<file path="config.mk">
export PLATFORM = asap7
export DESIGN_NAME = oled_spi_tx
export DESIGN_NICKNAME = d
export VERILOG_FILES = /design/src/rtl/oled_pkg.sv /design/src/rtl/oled_spi_tx.sv
export SDC_FILE = /design/constraint.sdc
export NUM_CORES = 1
export LEC_CHECK = 0
export ABC_AREA = 1
export BUFFER_PORTS_ARGS = -buffer_cell BUFx4_ASAP7_75t_R
export CORE_ASPECT_RATIO = 0.9
export CORE_MARGIN = 0.75
export CORE_UTILIZATION = 30
export CORNER = WC
export CTS_BUF_LIST = BUFx8_ASAP7_75t_R
export CTS_CLUSTER_DIAMETER = 10
export DETAILED_ROUTE_END_ITERATION = 10
export GPL_TIMING_DRIVEN = 0
export PLACE_DENSITY = 0.54
export SLEW_MARGIN = 40
export SYNTH_ARGS = -nofsm -noshare
export SYNTH_HDL_FRONTEND = slang
export SYNTH_SLANG_ARGS = --single-unit
export TNS_END_PERCENT = 5
</file>
<file path="constraint.sdc">
# times in ps, capacitances in fF
create_clock -name clk -period 480 [get_ports clk]
set_clock_uncertainty 20 [all_clocks]
set_input_delay 96 -clock clk [delete_from_list [all_inputs] [get_ports clk]]
set_output_delay 96 -clock clk [all_outputs]
set_load 2 [all_outputs]
</file>
<file path="src/rtl/oled_pkg.sv">
// ---------------------------------------------------------------------------
// oled_pkg
//   Shared definitions for the SSD1306-class OLED path on the Zanagotchi
//   board: the SPI transmit engine state encoding, data/command select
//   constants and the default panel timing constants that the display
//   controller's command tables also reference.
// ---------------------------------------------------------------------------
package oled_pkg;

   // Engine state: panel reset low, panel reset wait, idle, shifting a byte.
   typedef enum logic [1:0] {
      RST_LOW  = 2'd0,
      RST_WAIT = 2'd1,
      IDLE     = 2'd2,
      SHIFT    = 2'd3
   } oled_state_e;

   // Value driven on the panel D/C# pin.
   localparam logic DC_CMD  = 1'b0;
   localparam logic DC_DATA = 1'b1;

   // Default timing: system clocks per SCLK half-period, clocks of panel
   // reset held low, clocks waited after reset release.
   localparam int DEF_CLK_DIV           = 4;
   localparam int DEF_RESET_LOW_CYCLES  = 1000;
   localparam int DEF_RESET_WAIT_CYCLES = 1000;

   // Largest of three timing values; sizes the shared delay counter.
   function automatic int max3(input int a, input int b, input int c);
      int m;
      m = (a > b) ? a : b;
      return (m > c) ? m : c;
   endfunction

endpackage

</file>
<file path="src/rtl/oled_spi_tx.sv">
// ---------------------------------------------------------------------------
// oled_spi_tx
//   Byte-level SPI (mode 0, MSB first) transmit engine and panel power-up
//   sequencer for the SSD1306-class OLED. After rst deasserts it holds the
//   panel in reset, waits for it to come up, then accepts one command/data
//   byte at a time over a valid/ready handshake.
//
// Parameters
//   CLK_DIV            system clocks per SCLK half-period (>= 1)
//   RESET_LOW_CYCLES   clocks io_reset is held low after rst deasserts (>= 1)
//   RESET_WAIT_CYCLES  clocks from io_reset rising until init_done (>= 1)
//
// Ports
//   clk        in   system clock, all logic on the rising edge
//   rst        in   synchronous active-high reset
//   tx_data    in   byte to send, MSB first
//   tx_dc      in   0 = command, 1 = data
//   tx_valid   in   byte offered
//   tx_ready   out  engine idle and panel initialised
//   tx_done    out  one-cycle pulse after the last bit is clocked out
//   init_done  out  panel reset sequence complete, sticky until rst
//   io_sclk    out  SPI clock, idle low
//   io_sdin    out  SPI data
//   io_cs      out  active-low chip select
//   io_dc      out  data/command select
//   io_reset   out  active-low panel reset
// ---------------------------------------------------------------------------
module oled_spi_tx
   import oled_pkg::*;
#(
   parameter int CLK_DIV           = DEF_CLK_DIV,
   parameter int RESET_LOW_CYCLES  = DEF_RESET_LOW_CYCLES,
   parameter int RESET_WAIT_CYCLES = DEF_RESET_WAIT_CYCLES
) (
   input  logic       clk,
   input  logic       rst,
   input  logic [7:0] tx_data,
   input  logic       tx_dc,
   input  logic       tx_valid,
   output logic       tx_ready,
   output logic       tx_done,
   output logic       init_done,
   output logic       io_sclk,
   output logic       io_sdin,
   output logic       io_cs,
   output logic       io_dc,
   output logic       io_reset
);

   localparam int CNT_MAX = max3(CLK_DIV, RESET_LOW_CYCLES, RESET_WAIT_CYCLES);
   localparam int CNT_W   = $clog2(CNT_MAX) + 1;

   // Terminal counts: each phase ends on the edge that sees the last value.
   localparam logic [CNT_W-1:0] LOW_LAST  = CNT_W'(RESET_LOW_CYCLES - 1);
   localparam logic [CNT_W-1:0] WAIT_LAST = CNT_W'(RESET_WAIT_CYCLES - 1);
   localparam logic [CNT_W-1:0] HALF_LAST = CNT_W'(CLK_DIV - 1);

   oled_state_e      state_q;
   logic [CNT_W-1:0] cnt_q;       // shared reset-delay / half-period counter
   logic [2:0]       bit_cnt_q;   // bits already completed in this byte
   logic [7:0]       shreg_q;     // remaining bits, next one in bit 7
   logic             sclk_q;
   logic             sdin_q;
   logic             cs_q;
   logic             dc_q;
   logic             reset_q;
   logic             ready_q;
   logic             done_q;
   logic             init_q;

   // NOTE: every register here is updated with <= so that all of them see
   // the pre-edge values of each other; blocking assignments in a clocked
   // block would make results depend on statement order.
   always_ff @(posedge clk) begin
      if (rst) begin
         state_q   <= RST_LOW;
         cnt_q     <= '0;
         bit_cnt_q <= '0;
         shreg_q   <= '0;
         sclk_q    <= 1'b0;
         sdin_q    <= 1'b0;
         cs_q      <= 1'b1;
         dc_q      <= DC_CMD;
         reset_q   <= 1'b0;
         ready_q   <= 1'b0;
         done_q    <= 1'b0;
         init_q    <= 1'b0;
      end else begin
         done_q <= 1'b0;
         unique case (state_q)
            RST_LOW: begin
               if (cnt_q == LOW_LAST) begin
                  state_q <= RST_WAIT;
                  cnt_q   <= '0;
                  reset_q <= 1'b1;
               end else begin
                  cnt_q <= cnt_q + 1'b1;
               end
            end

            RST_WAIT: begin
               if (cnt_q == WAIT_LAST) begin
                  state_q <= IDLE;
                  cnt_q   <= '0;
                  ready_q <= 1'b1;
                  init_q  <= 1'b1;
               end else begin
                  cnt_q <= cnt_q + 1'b1;
               end
            end

            IDLE: begin
               // ready_q is 1 throughout IDLE, so tx_valid alone accepts.
               if (tx_valid) begin
                  state_q   <= SHIFT;
                  cnt_q     <= '0;
                  bit_cnt_q <= '0;
                  sdin_q    <= tx_data[7];
                  shreg_q   <= {tx_data[6:0], 1'b0};
                  dc_q      <= tx_dc;
                  cs_q      <= 1'b0;
                  ready_q   <= 1'b0;
               end
            end

            SHIFT: begin
               if (cnt_q == HALF_LAST) begin
                  cnt_q <= '0;
                  if (!sclk_q) begin
                     // Rising edge: panel samples the bit already on sdin.
                     sclk_q <= 1'b1;
                  end else begin
                     // Falling edge: the only place sdin moves mid-byte.
                     sclk_q <= 1'b0;
                     if (bit_cnt_q == 3'd7) begin
                        state_q <= IDLE;
                        cs_q    <= 1'b1;
                        sdin_q  <= 1'b0;
                        ready_q <= 1'b1;
                        done_q  <= 1'b1;
                     end else begin
                        bit_cnt_q <= bit_cnt_q + 1'b1;
                        sdin_q    <= shreg_q[7];
                        shreg_q   <= {shreg_q[6:0], 1'b0};
                     end
                  end
               end else begin
                  cnt_q <= cnt_q + 1'b1;
               end
            end

            default: state_q <= RST_LOW;
         endcase
      end
   end

   assign tx_ready  = ready_q;
   assign tx_done   = done_q;
   assign init_done = init_q;
   assign io_sclk   = sclk_q;
   assign io_sdin   = sdin_q;
   assign io_cs     = cs_q;
   assign io_dc     = dc_q;
   assign io_reset  = reset_q;

endmodule

</file>
### After elaboration in Yosys (flattened, before gate mapping)

Index checks and enable logic that the tools add are counted.
W data, S select, Z words.

| operators by class | value |
|---|---|
| add/subtract/negate cells | 2 |
| shift operators | 0 |
| reductions and logical operators | 14 |
| magnitude comparators | 0 |
| eq/ne operators | 13 |
| multiply operators | 0 |
| divide/modulo/power cells | 0 |
| multiplexer cells | 35 |
| bitwise logic cells | 3 |

Operator list:

| kind | count |
|---|---|
| $mux W11 | 3 |
| $pmux W11 S3 | 1 |
| $mux W8 | 4 |
| $pmux W8 S2 | 1 |
| $ne A2 B2 Y1 const B | 7 |
| $mux W2 | 6 |
| $mux W3 | 4 |
| $reduce_and A6 Y1 | 2 |
| $add A11 B1 Y11 const B | 1 |
| $eq A11 B10 Y1 const B | 1 |
| $eq A11 B2 Y1 const B | 1 |
| $mux W1 | 11 |
| $reduce_and A5 Y1 | 2 |
| $pmux W2 S4 | 1 |
| $reduce_and A2 Y1 | 4 |
| $pmux W3 S2 | 1 |
| $eq A2 B2 Y1 const B | 2 |
| $pmux W1 S2 | 2 |
| $reduce_and A4 Y1 | 1 |
| $reduce_or A4 Y1 | 1 |
| $add A3 B1 Y3 const B | 1 |
| $eq A3 B3 Y1 const B | 1 |
| $not A1 Y1 | 3 |
| $pmux W1 S3 | 1 |
| other kinds (5) | 5 |

| storage, ports and cells | value |
|---|---|
| ROM bits | 0 |
| output and inout bits | 8 |
| memory bits (writable) | 0 |
| memories kept | 0 |
| latch bits | 0 |
| register bits after elaboration | 32 |
| logic and storage cells | 79 |

### Depth between registers and ports, before layout

Gate-level depths: netlist of the first run.

| logic depth | value |
|---|---|
| depth in word-level cells | 5 |
| mapped depth | 9 |
| depth with buffers taken out | 9 |

### Least setup slack after synthesis of the first run

OpenSTA, ideal clock, no wires.

| timing | value |
|---|---|
| path type | reg-to-reg |
| from | reg state_q[1] |
| to | reg shreg_q[5] |
| slack | 51.1 ps |
| buffers on the path | 2 |
| stages on the path, launching flop included | 10 |
| data arrival time | 378.9 ps |
| required time | 430.0 ps |
| library setup time | 30.0 ps |
| cells stage by stage | DFFHQNx1 -> INVx2 -> NAND2x2 -> AO21x1 -> BUFx6f -> NAND2x2 -> NAND2x2 -> BUFx6f -> OAI21x1 -> AOI21x1 |

| between the ends | value |
|---|---|
| longest elaborated chain between the ends | 3 |
| elaborated cells on any way between the ends | 9 |
| those cells by class | 6 x eq/ne; 1 x mux; 2 x reduce/logical |

RTL lines:

| what | line | RTL |
|---|---|---|
| start: declaration | oled_spi_tx.sv:58 | `oled_state_e state_q;` |
| start signal: assignment | oled_spi_tx.sv:76 | `state_q <= RST_LOW;` |
| start signal: assignment | oled_spi_tx.sv:93 | `state_q <= RST_WAIT;` |
| start signal: assignment | oled_spi_tx.sv:103 | `state_q <= IDLE;` |
| $eq A2 B2 Y1 | oled_spi_tx.sv:90 | `unique case (state_q)` |
| $ne A2 B2 Y1 (no line) or $reduce_bool A2 Y1 (tied branches) | -- |  |
| $reduce_and A5 Y1 (no line) | -- |  |
| end signal: assignment | oled_spi_tx.sv:119 | `shreg_q <= {tx_data[6:0], 1'b0};` |
| end signal: assignment | oled_spi_tx.sv:144 | `shreg_q <= {shreg_q[6:0], 1'b0};` |
| end: declaration | oled_spi_tx.sv:61 | `logic [7:0] shreg_q;` |

Parallel ways exist; a longest one is shown, timed or not.
A chain may end at the register's enable or synchronous reset.

### Worst setup path in the final report of the first run

| timing | value |
|---|---|
| from | reg state_q[0] |
| to | reg bit_cnt_q[0] |

| between the ends | value |
|---|---|
| longest elaborated chain between the ends | 3 |
| elaborated cells on any way between the ends | 9 |
| those cells by class | 6 x eq/ne; 1 x mux; 2 x reduce/logical |

RTL lines:

| what | line | RTL |
|---|---|---|
| $eq A2 B2 Y1 | oled_spi_tx.sv:90 |  |
| $ne A2 B2 Y1 (no line) or $reduce_bool A2 Y1 (tied branches) | -- |  |
| $reduce_and A5 Y1 (no line) | -- |  |
| end signal: assignment | oled_spi_tx.sv:142 | `bit_cnt_q <= bit_cnt_q + 1'b1;` |
| end: declaration | oled_spi_tx.sv:60 | `logic [2:0] bit_cnt_q;` |

Parallel ways exist; a longest one is shown, timed or not.

==> run metrics, run 1 <==
status finished clean; most used cell, CP NAND2x2; first-pass GRT wire length 733 um; Warnings, synthesis 1; highest clock rate 2.19 GHz; prevailing post-synth register cell DFFHQNx1; Fin. Hold Viols 0; Final period util 94.9%; Syn Nets 230; CP Class register to register; Syn Inst Count 218; Max Cap Viol 0; clock buffer depth 2; Core Box Area 85.8 um^2; sequential-to-total area share from yosys stat 33.8%; Lkg Pwr 0.428 uW; Starting Density 31.1%; htree depth 2; Cell Count Post-Placement 301; io pins 20; CP Max Fanout 10; Syn-to-layout area delta 19.3%; worst hold slack 57.8 ps; Seq cells post-synth 31; vias 1692; vias in the first global route 1645; syn_area_per_cell 0.123 um^2; NumNets Final 257; CTS Hold Bufs 0; Crit path required time 505 ps; worst-margin pin slew 152 ps; Worst Setup End Kind register; Netlist cell types 26; crit path launch type register; total negative setup slack 0 ps; Gates resized, CTS repair 0; max-slew violations 0; largest net degree at the start of global routing 11; Worst Path Arrival 480 ps; Diodes inserted 0; fraction of layout cells with a size suffix above 1 26.8%; VDD IR-drop max 1.11 mV; Tmin final 456 ps; Die Wd 11.4 um; ys async rst share 0%; CTS Sinks 31; wire length per cell 1.37 um; total wire length 425 um; Num CTS Buffers 5; CP Cell Sequence INVx2 -> NAND2x2 -> AO21x1 -> BUFx6f -> NAND2x2 -> NAND2x2 -> BUFx6f -> OAI21x1 -> AOI21x1; worst hold path class primary input to register; Reg clk slew, reported paths 21 ps; Final ANT Viol Nets 0; port bufs 19; RSZ-0062 raised after global routing false; die area 120 um^2; HPWL after DPL 327 um; Slew headroom 52.6%; Slowest Stage Delay on Critical Path 110 ps; routed vias/inst 5.46; cell area after synthesis 26.7 um^2; slowest stage cell, crit path DFFHQNx1; CTS Root Cell BUFx8; Post-Layout Cell Count 310; total grt overflow 0; Initial DRT Pass Iterations 2; final setup violation count 0; TritonCTS clock tree done; GRT Overall Usage 4.72%; Clock Latency Late Sink 67 ps; GP Congestion 0.506; Die Ht 10.5 um; std cell rows 32; DRC violations left 0; initial drt markers 14; PwrDens 4100 mW/mm^2
-- synth_stat cells, types with 2 or more instances --
cell | number | area (um^2)
NAND3x1 | 5 | 0.802
NOR2x1 | 29 | 2.54
INVx1 | 30 | 1.31
NOR2x2 | 3 | 0.437
OA21x2 | 7 | 0.714
NAND2x1 | 22 | 1.92
AO21x1 | 13 | 1.14
DFFHQNx1 | 31 | 9.04
BUFx6f | 3 | 0.437
OR2x2 | 3 | 0.262
NAND2x2 | 3 | 0.437
INVx2 | 3 | 0.175
XOR2x2 | 5 | 0.802
OAI21x1 | 11 | 1.28
AOI21x1 | 23 | 2.68
NOR3x1 | 3 | 0.481
AND2x2 | 7 | 0.612
AND3x1 | 5 | 0.437
BUFx2 | 2 | 0.146
AND4x1 | 4 | 0.408
-- cell families after synthesis --
kind of cell	Yosys count	synth area share (%)
compound gates	54	21.8
xor+xnor	5	3.00
buf+inv	40	8.51
flops	31	33.8
simple gates	88	32.9
-- area by class of cell --
class | instances | area (um^2)
clock buffers | 7 | 1.22
inverters | 33 | 1.49
plain buffers | 7 | 0.787
repair buffers | 20 | 2.01
clock inverters | 1 | 0.0437
flip-flops and latches | 31 | 9.04
fillers | 457 | 54.0
multi-input cells | 147 | 15.4
well taps | 64 | 1.87
-- path summary, 6_finish.rpt --
| path | to | slack, ps | from | cells past startpoint |
|---|---|---|---|---|
| max | bit_cnt_q[0] | 24 | state_q[0] | 9 |
| min | io_dc | 58 | tx_dc | 2 |
| max reg2reg | bit_cnt_q[0] | 24 | state_q[0] | 9 |
| min reg2reg | shreg_q[2] | 61 | shreg_q[2] | 1 |
-- critical path: cells and delay by family, from the launching register on --
kind                   cells  cell delay, ps
AND/OR/NAND/NOR            3             108
buffers and inverters      3             109
AO/OA/AOI/OAI              3              83
flip-flops                 1             110
-- routing by layer --
layer  routed length [um]  GRT usage [%]  vias to the layer above
M2                    202           11.3                      893
M4                     16           1.90                       18
M6                      0              0                        0
M7                      0              0                        -
M5                     13           1.61                        0
M3                    192           8.37                       33
M1                      -              -                      748
-- stage by stage --
| stage | instance area, um^2 | util, % | setup slack (ps) | power (uW) |
|---|---|---|---|---|
| detailed placement | 30.5 | 35.6 | 13.3 | 71.9 |
| CTS | 31.8 | 37.0 | 14.8 | 132 |
| global route | 31.9 | 37.1 | 0.329 | 134 |
| finish | 31.9 | 37.1 | 24.4 | 131 |
| global placement | 30.5 | 35.6 | 11.5 | 71.9 |
| floorplan | 26.7 | - | 51.1 | 69.3 |
-- flip-flops by register name, summed over array words and instances (netlist names) --
register,flops
bit_cnt_q,3
init_done,1
io_dc,1
cnt_q,11
io_reset,1
io_cs,1
tx_done,1
state_q,2
io_sdin,1
shreg_q,7
io_sclk,1
tx_ready,1
-- report_power, final --
group	internal [uW]	switching [uW]	total, uW
Clock	38.8	22.1	61.0
Sequential	60.9	0.550	61.5
Combinational	3.96	4.05	8.33
-- cells in the final DEF (no fill, tap or decap), types with 4 or more instances in the layout --
cell type / instances
AOI21x1: 23
AO21x1: 13
NAND2x1: 22
OAI21x1: 11
INVx1: 31
AND4x1: 4
XOR2x2: 5
NAND3x1: 5
AND3x1: 5
DFFHQNx1: 31
NOR2x1: 29
BUFx4: 19
OA21x2: 7
BUFx8: 7
AND2x2: 7
-- what timing repair did --
item,in CTS,in global routing
endpoints found under the hold margin,0,0
setup buffers,0,1
setup endpoints to repair,0,4
(Power assumes the default switching activity.)
==> run 2, diff against run 1 <==
--- a/config.mk
+++ b/config.mk
@@ -9,13 +9,13 @@
 export BUFFER_PORTS_ARGS = -buffer_cell BUFx4_ASAP7_75t_R
 export CORE_ASPECT_RATIO = 0.9
 export CORE_MARGIN = 0.75
-export CORE_UTILIZATION = 30
+export CORE_UTILIZATION = 35
 export CORNER = WC
 export CTS_BUF_LIST = BUFx8_ASAP7_75t_R
 export CTS_CLUSTER_DIAMETER = 10
 export DETAILED_ROUTE_END_ITERATION = 10
 export GPL_TIMING_DRIVEN = 0
-export PLACE_DENSITY = 0.54
+export PLACE_DENSITY = 0.6
 export SLEW_MARGIN = 40
 export SYNTH_ARGS = -nofsm -noshare
 export SYNTH_HDL_FRONTEND = slang
==> run metrics, run 2 (synthesized netlist as in run 1, its figures left out) <==
crit path launch type register; Die Ht 9.79 um (-6.4%); Fin. Hold Viols 0 (unchanged); VDD IR-drop max 1.81 mV (+63%); Sw Pwr 26.0 uW (-2.6%); Max Cap Viol 0 (unchanged); Reg clk slew, reported paths 21 ps (about the same); Syn-to-layout area delta 18.5%; Die Wd 10.7 um (-6.4%); Comb pwr share 6.8% (+0.4 points); Num CTS Buffers 5 (unchanged); port bufs 19 (unchanged); highest clock rate 2.20 GHz (+0.22%); commonest cells after routing, fill and taps aside DFFHQNx1 (31), INVx1 (30), NOR2x1 (29); Core Box Area 74.4 um^2 (-13%); Net Sw Frac 20.9% (+0.43 points); Final ANT Viol Nets 0 (unchanged); die area 105 um^2 (-12%); most common cell after layout, fill and taps aside DFFHQNx1; max reg flops 11 (unchanged); Diodes inserted 0 (unchanged); Gates resized, CTS repair 0 (unchanged); Worst Path Arrival 479 ps (about the same); htree depth 2 (unchanged); WL M2 198 um (-2.0%); vias 1724 (+1.9%); CTS Sinks 31 (unchanged); CP Cell Sequence INVx2 -> NAND2x2 -> AO21x1 -> BUFx6f -> NAND2x2 -> NAND2x2 -> BUFx6f -> OAI21x1 -> AOI21x1; Slowest Stage Delay on Critical Path 110 ps (about the same); DRC violations left 0 (unchanged); M4 WL post-DR 30 um (+88%); Clk network pwr share 44.0% (-2.6 points); wire length per cell 1.40 um (+1.8%); Pint 98.4 uW (-5.1%); CTS Hold Bufs 0 (unchanged); max-slew violations 0 (unchanged); std cell rows 30 (-6.3%); worst-margin pin slew 154 ps (+1.89 ps); routed vias/inst 5.63 (+3.2%); setup bufs post-CTS 0 (unchanged); total negative setup slack 0 ps (unchanged); Fill cells 386 (-16%); Multi-input gate area 15.4 um^2 (unchanged); Final period util 94.7% (-0.21 points); Initial DRT Pass Iterations 2 (unchanged); most used cell, CP NAND2x2; HPWL after DPL 326 um (-0.31%); Seq. cell area 9.04 um^2 (unchanged); vias in the first global route 1652 (+0.43%); TritonCTS clock tree done; initial drt markers 23 (+9); largest net degree at the start of global routing 11 (unchanged); CP Max Fanout 10 (unchanged); final setup violation count 0 (unchanged); worst reg-to-reg path cell count 9 (unchanged); hold path cells 2 (unchanged); slowest stage cell, crit path DFFHQNx1; WL M3 187 um (-2.6%); PwrDens 3940 mW/mm^2 (-4.0%); Worst Setup End Kind register; GP Congestion 0.505 (-0.18%); GRT Overall Usage 5.62% (+0.90 points); Crit path required time 505 ps (about the same); worst hold slack 58.7 ps (+0.911 ps); total grt overflow 0 (unchanged); RSZ-0062 raised after global routing false; clock buffer depth 2 (unchanged); Top reg by flops cnt_q; total wire length 427 um (+0.47%); Tmin final 455 ps (-1.00 ps); Starting Density 35.9% (+4.8 points); status finished clean; CP Class register to register; fraction of layout cells with a size suffix above 1 27.2% (+0.41 points); io pins 20 (unchanged); Slew headroom 52.0% (-0.59 points); NumNets Final 258 (+0.39%); DR top layer M5; CTS Root Cell BUFx8; worst hold path class primary input to register; Clock Latency Late Sink 66 ps (-2 ps); first-pass GRT wire length 742 um (+1.2%); Lkg Pwr 0.427 uW (-0.33%); Flop pwr share 49.3% (+2.3 points); Regs by FF count cnt_q x11, shreg_q x7, bit_cnt_q x3
==> run 2: cell type report <==
class	count	share of cell area (%)
multi-input combinational	147	48.7
sequential	31	28.5
timing repair buffer	21	6.58
tap	60	5.52
inverter	33	4.70
clock buffer	6	3.31
buffer	7	2.49
clock inverter	1	0.184
==> run 2: worst paths after layout <==
path	startpoint	to	slack, ps
worst max-delay path	state_q[0]	bit_cnt_q[0]	25
worst min-delay path	tx_dc	io_dc	59
worst max register to register	state_q[0]	bit_cnt_q[0]	25
worst min register to register	shreg_q[4]	shreg_q[4]	61
==> run 2: power by group through the flow <==
| stage | clock network (uW) | logic (uW) | registers, uW |
|---|---|---|---|
| after detailed placement | 0 | 8.46 | 63.5 |
| final | 54.9 | 8.43 | 61.5 |
| after global routing | 58.0 | 8.95 | 61.5 |
| after floorplan | 0 | 5.88 | 63.4 |
| after CTS | 55.7 | 8.50 | 61.5 |
| after global placement | 0 | 8.47 | 63.5 |
==> run 2: metrics by stage <==
| stage | setup WS, ps | cell area [um^2] | util, % | total power (uW) | cells |
|---|---|---|---|---|---|
| 4_1_cts | 16.7 | 31.5 | 42.4 | 126 | 304 |
| 3_5_place_dp | 13.3 | 30.4 | 40.9 | 72.0 | 297 |
| 3_3_place_gp | 8.54 | 30.4 | 40.9 | 72.0 | 297 |
| 2_1_floorplan | 51.1 | 26.7 | - | 69.3 | 218 |
| 5_1_grt | 3.07 | 31.7 | 42.6 | 128 | 306 |
| 6_report | 25.4 | 31.7 | 42.6 | 125 | 306 |
==> run 2: per-layer routing <==
layer  vias to the layer above  GRT usage (%)
M1                         749              -
M2                         915           14.1
M3                          46           9.41
M4                          14           2.25
M5                           0           2.04
M6                           0              0
M7                           -              0
==> run 2: worst max-delay path, delay by kind of cell, from the launching register on <==
kind / cells / cell delay, ps
flops: 1 / 110
simple gates: 3 / 108
compound gates: 3 / 83
buf+inv: 3 / 108
==> run 3, diff against run 2 <==
--- a/config.mk
+++ b/config.mk
@@ -15,6 +15,7 @@
 export CTS_CLUSTER_DIAMETER = 10
 export DETAILED_ROUTE_END_ITERATION = 10
 export GPL_TIMING_DRIVEN = 0
+export MAX_ROUTING_LAYER = M5
 export PLACE_DENSITY = 0.6
 export SLEW_MARGIN = 40
 export SYNTH_ARGS = -nofsm -noshare
==> run metrics, run 3 (synthesized netlist as in run 1, its figures left out) <==
Seq. cell area 9.04 um^2 (unchanged); first-pass GRT wire length 742 um (unchanged); total negative setup slack 0 ps (unchanged); CP Max Fanout 10 (unchanged); Final ANT Viol Nets 0 (unchanged); vias 1725 (+0.058%); Fin. Hold Viols 0 (unchanged); R2R Setup Slk 25 ps (about the same); commonest cells after routing, fill and taps aside DFFHQNx1 (31), INVx1 (30), NOR2x1 (29); largest net degree at the start of global routing 11 (unchanged); total wire length 430 um (+0.70%); Starting Density 35.9% (unchanged); max-slew violations 0 (unchanged); port bufs 19 (unchanged); dpl cell area 30.4 um^2 (unchanged); WL M3 189 um (+1.1%); Syn-to-layout area delta 18.5% (unchanged); Die Wd 10.7 um (unchanged); std cell rows 30 (unchanged); final instance area 31.7 um^2 (unchanged); routed vias/inst 5.64 (about the same); TritonCTS clock tree done; Multi-input gate area 15.4 um^2 (unchanged); GRT Overall Usage 7.30% (+1.7 points); most common cell after layout, fill and taps aside DFFHQNx1; crit path launch type register; Lkg Pwr 0.427 uW (unchanged); Num CTS Buffers 5 (unchanged); Crit path required time 505 ps (about the same); NumNets Final 258 (unchanged); setup bufs post-CTS 0 (unchanged); CP Class register to register; RSZ-0062 raised after global routing false; worst hold path class primary input to register; total grt overflow 0 (unchanged); Reg clk slew, reported paths 21 ps (about the same); htree depth 2 (unchanged); vias in the first global route 1651 (-0.061%); max reg flops 11 (unchanged); clock buffer depth 2 (unchanged); Diodes inserted 0 (unchanged); CTS Sinks 31 (unchanged); WL M2 200 um (+1.0%); worst-margin pin slew 154 ps (+0.0128 ps); Cell Count Post-Placement 297 (unchanged); PwrDens 3940 mW/mm^2 (about the same); status finished clean; Regs by FF count cnt_q x11, shreg_q x7, bit_cnt_q x3; CTS Hold Bufs 0 (unchanged); Clock Latency Late Sink 66 ps (about the same); fraction of layout cells with a size suffix above 1 27.2% (unchanged); Post-Layout Cell Count 306 (unchanged); initial drt markers 24 (+4.3%); Gates resized, CTS repair 0 (unchanged); Initial DRT Pass Iterations 2 (unchanged); Tmin final 455 ps (+0.619 ps); final setup violation count 0 (unchanged); Worst Path Arrival 480 ps (about the same); Final period util 94.8% (+0.13 points); wire length per cell 1.41 um (+0.70%); die area 105 um^2 (unchanged); Max Cap Viol 0 (unchanged); Slew headroom 52.0% (about the same); HPWL after DPL 326 um (unchanged); DRC violations left 0 (unchanged); CTS Root Cell BUFx8; Fill cells 386 (unchanged); Worst Setup End Kind register; Top reg by flops cnt_q; M4 WL post-DR 30 um (unchanged); Die Ht 9.79 um (unchanged); GP Congestion 0.541 (+7.2%); VDD IR-drop max 1.81 mV (about the same); io pins 20 (unchanged); highest clock rate 2.20 GHz (-0.14%); Core Box Area 74.4 um^2 (unchanged)
==> run 3: cell counts in the layout (fill, tap and decap cells not counted) <==
Identical to the previous run, type by type.
==> run 3: power breakdown <==
group          internal, uW  switching [uW]  leakage [uW]
combinational          3.96            4.15         0.327
clock                  33.5            21.4        0.0205
sequential             60.9           0.566        0.0793
==> run 3: final timing paths <==
check	start	endpoint	depth (start not counted)
worst max-delay path	state_q[0]	bit_cnt_q[0]	9
worst min-delay path	tx_dc	io_dc	2
worst max register to register	state_q[0]	bit_cnt_q[0]	9
worst min register to register	shreg_q[4]	shreg_q[4]	1
==> run 3: metal layers <==
metal | vias to the layer above | part of all wire [%] | global-route usage, %
M5 | 0 | 2.3 | 2.08
M7 | - | 0 | -
M6 | 0 | 0 | -
M1 | 749 | - | -
M4 | 14 | 7.0 | 2.36
M2 | 917 | 47 | 14.0
M3 | 45 | 44 | 9.38
==> run 3: per-stage QoR <==
step / worst slack (ps) / hold WS, ps / util (%) / total power, uW
floorplan: 51.1 / 59.0 / - / 69.3
global placement: 8.39 / 61.3 / 40.9 / 72.0
detailed placement: 13.2 / 61.6 / 40.9 / 72.0
CTS: 16.6 / 57.4 / 42.4 / 126
global route: 3.07 / 56.9 / 42.6 / 128
finish: 24.8 / 58.5 / 42.6 / 125
==> run 3: layout make-up <==
cell class / instances / share of cell area, %
multi-input cells: 147 / 48.7
flip-flops and latches: 31 / 28.5
repair buffers: 21 / 6.58
well taps: 60 / 5.52
inverters: 33 / 4.70
clock buffers: 6 / 3.31
plain buffers: 7 / 2.49
clock inverters: 1 / 0.184
==> run 3: worst max-delay path, cell delays in order, from the launching register on <==
cell and delay (ps):
DFFHQNx1 110, INVx2 30, NAND2x2 50, AO21x1 42
BUFx6f 33, NAND2x2 19, NAND2x2 39, BUFx6f 47
OAI21x1 20, AOI21x1 21
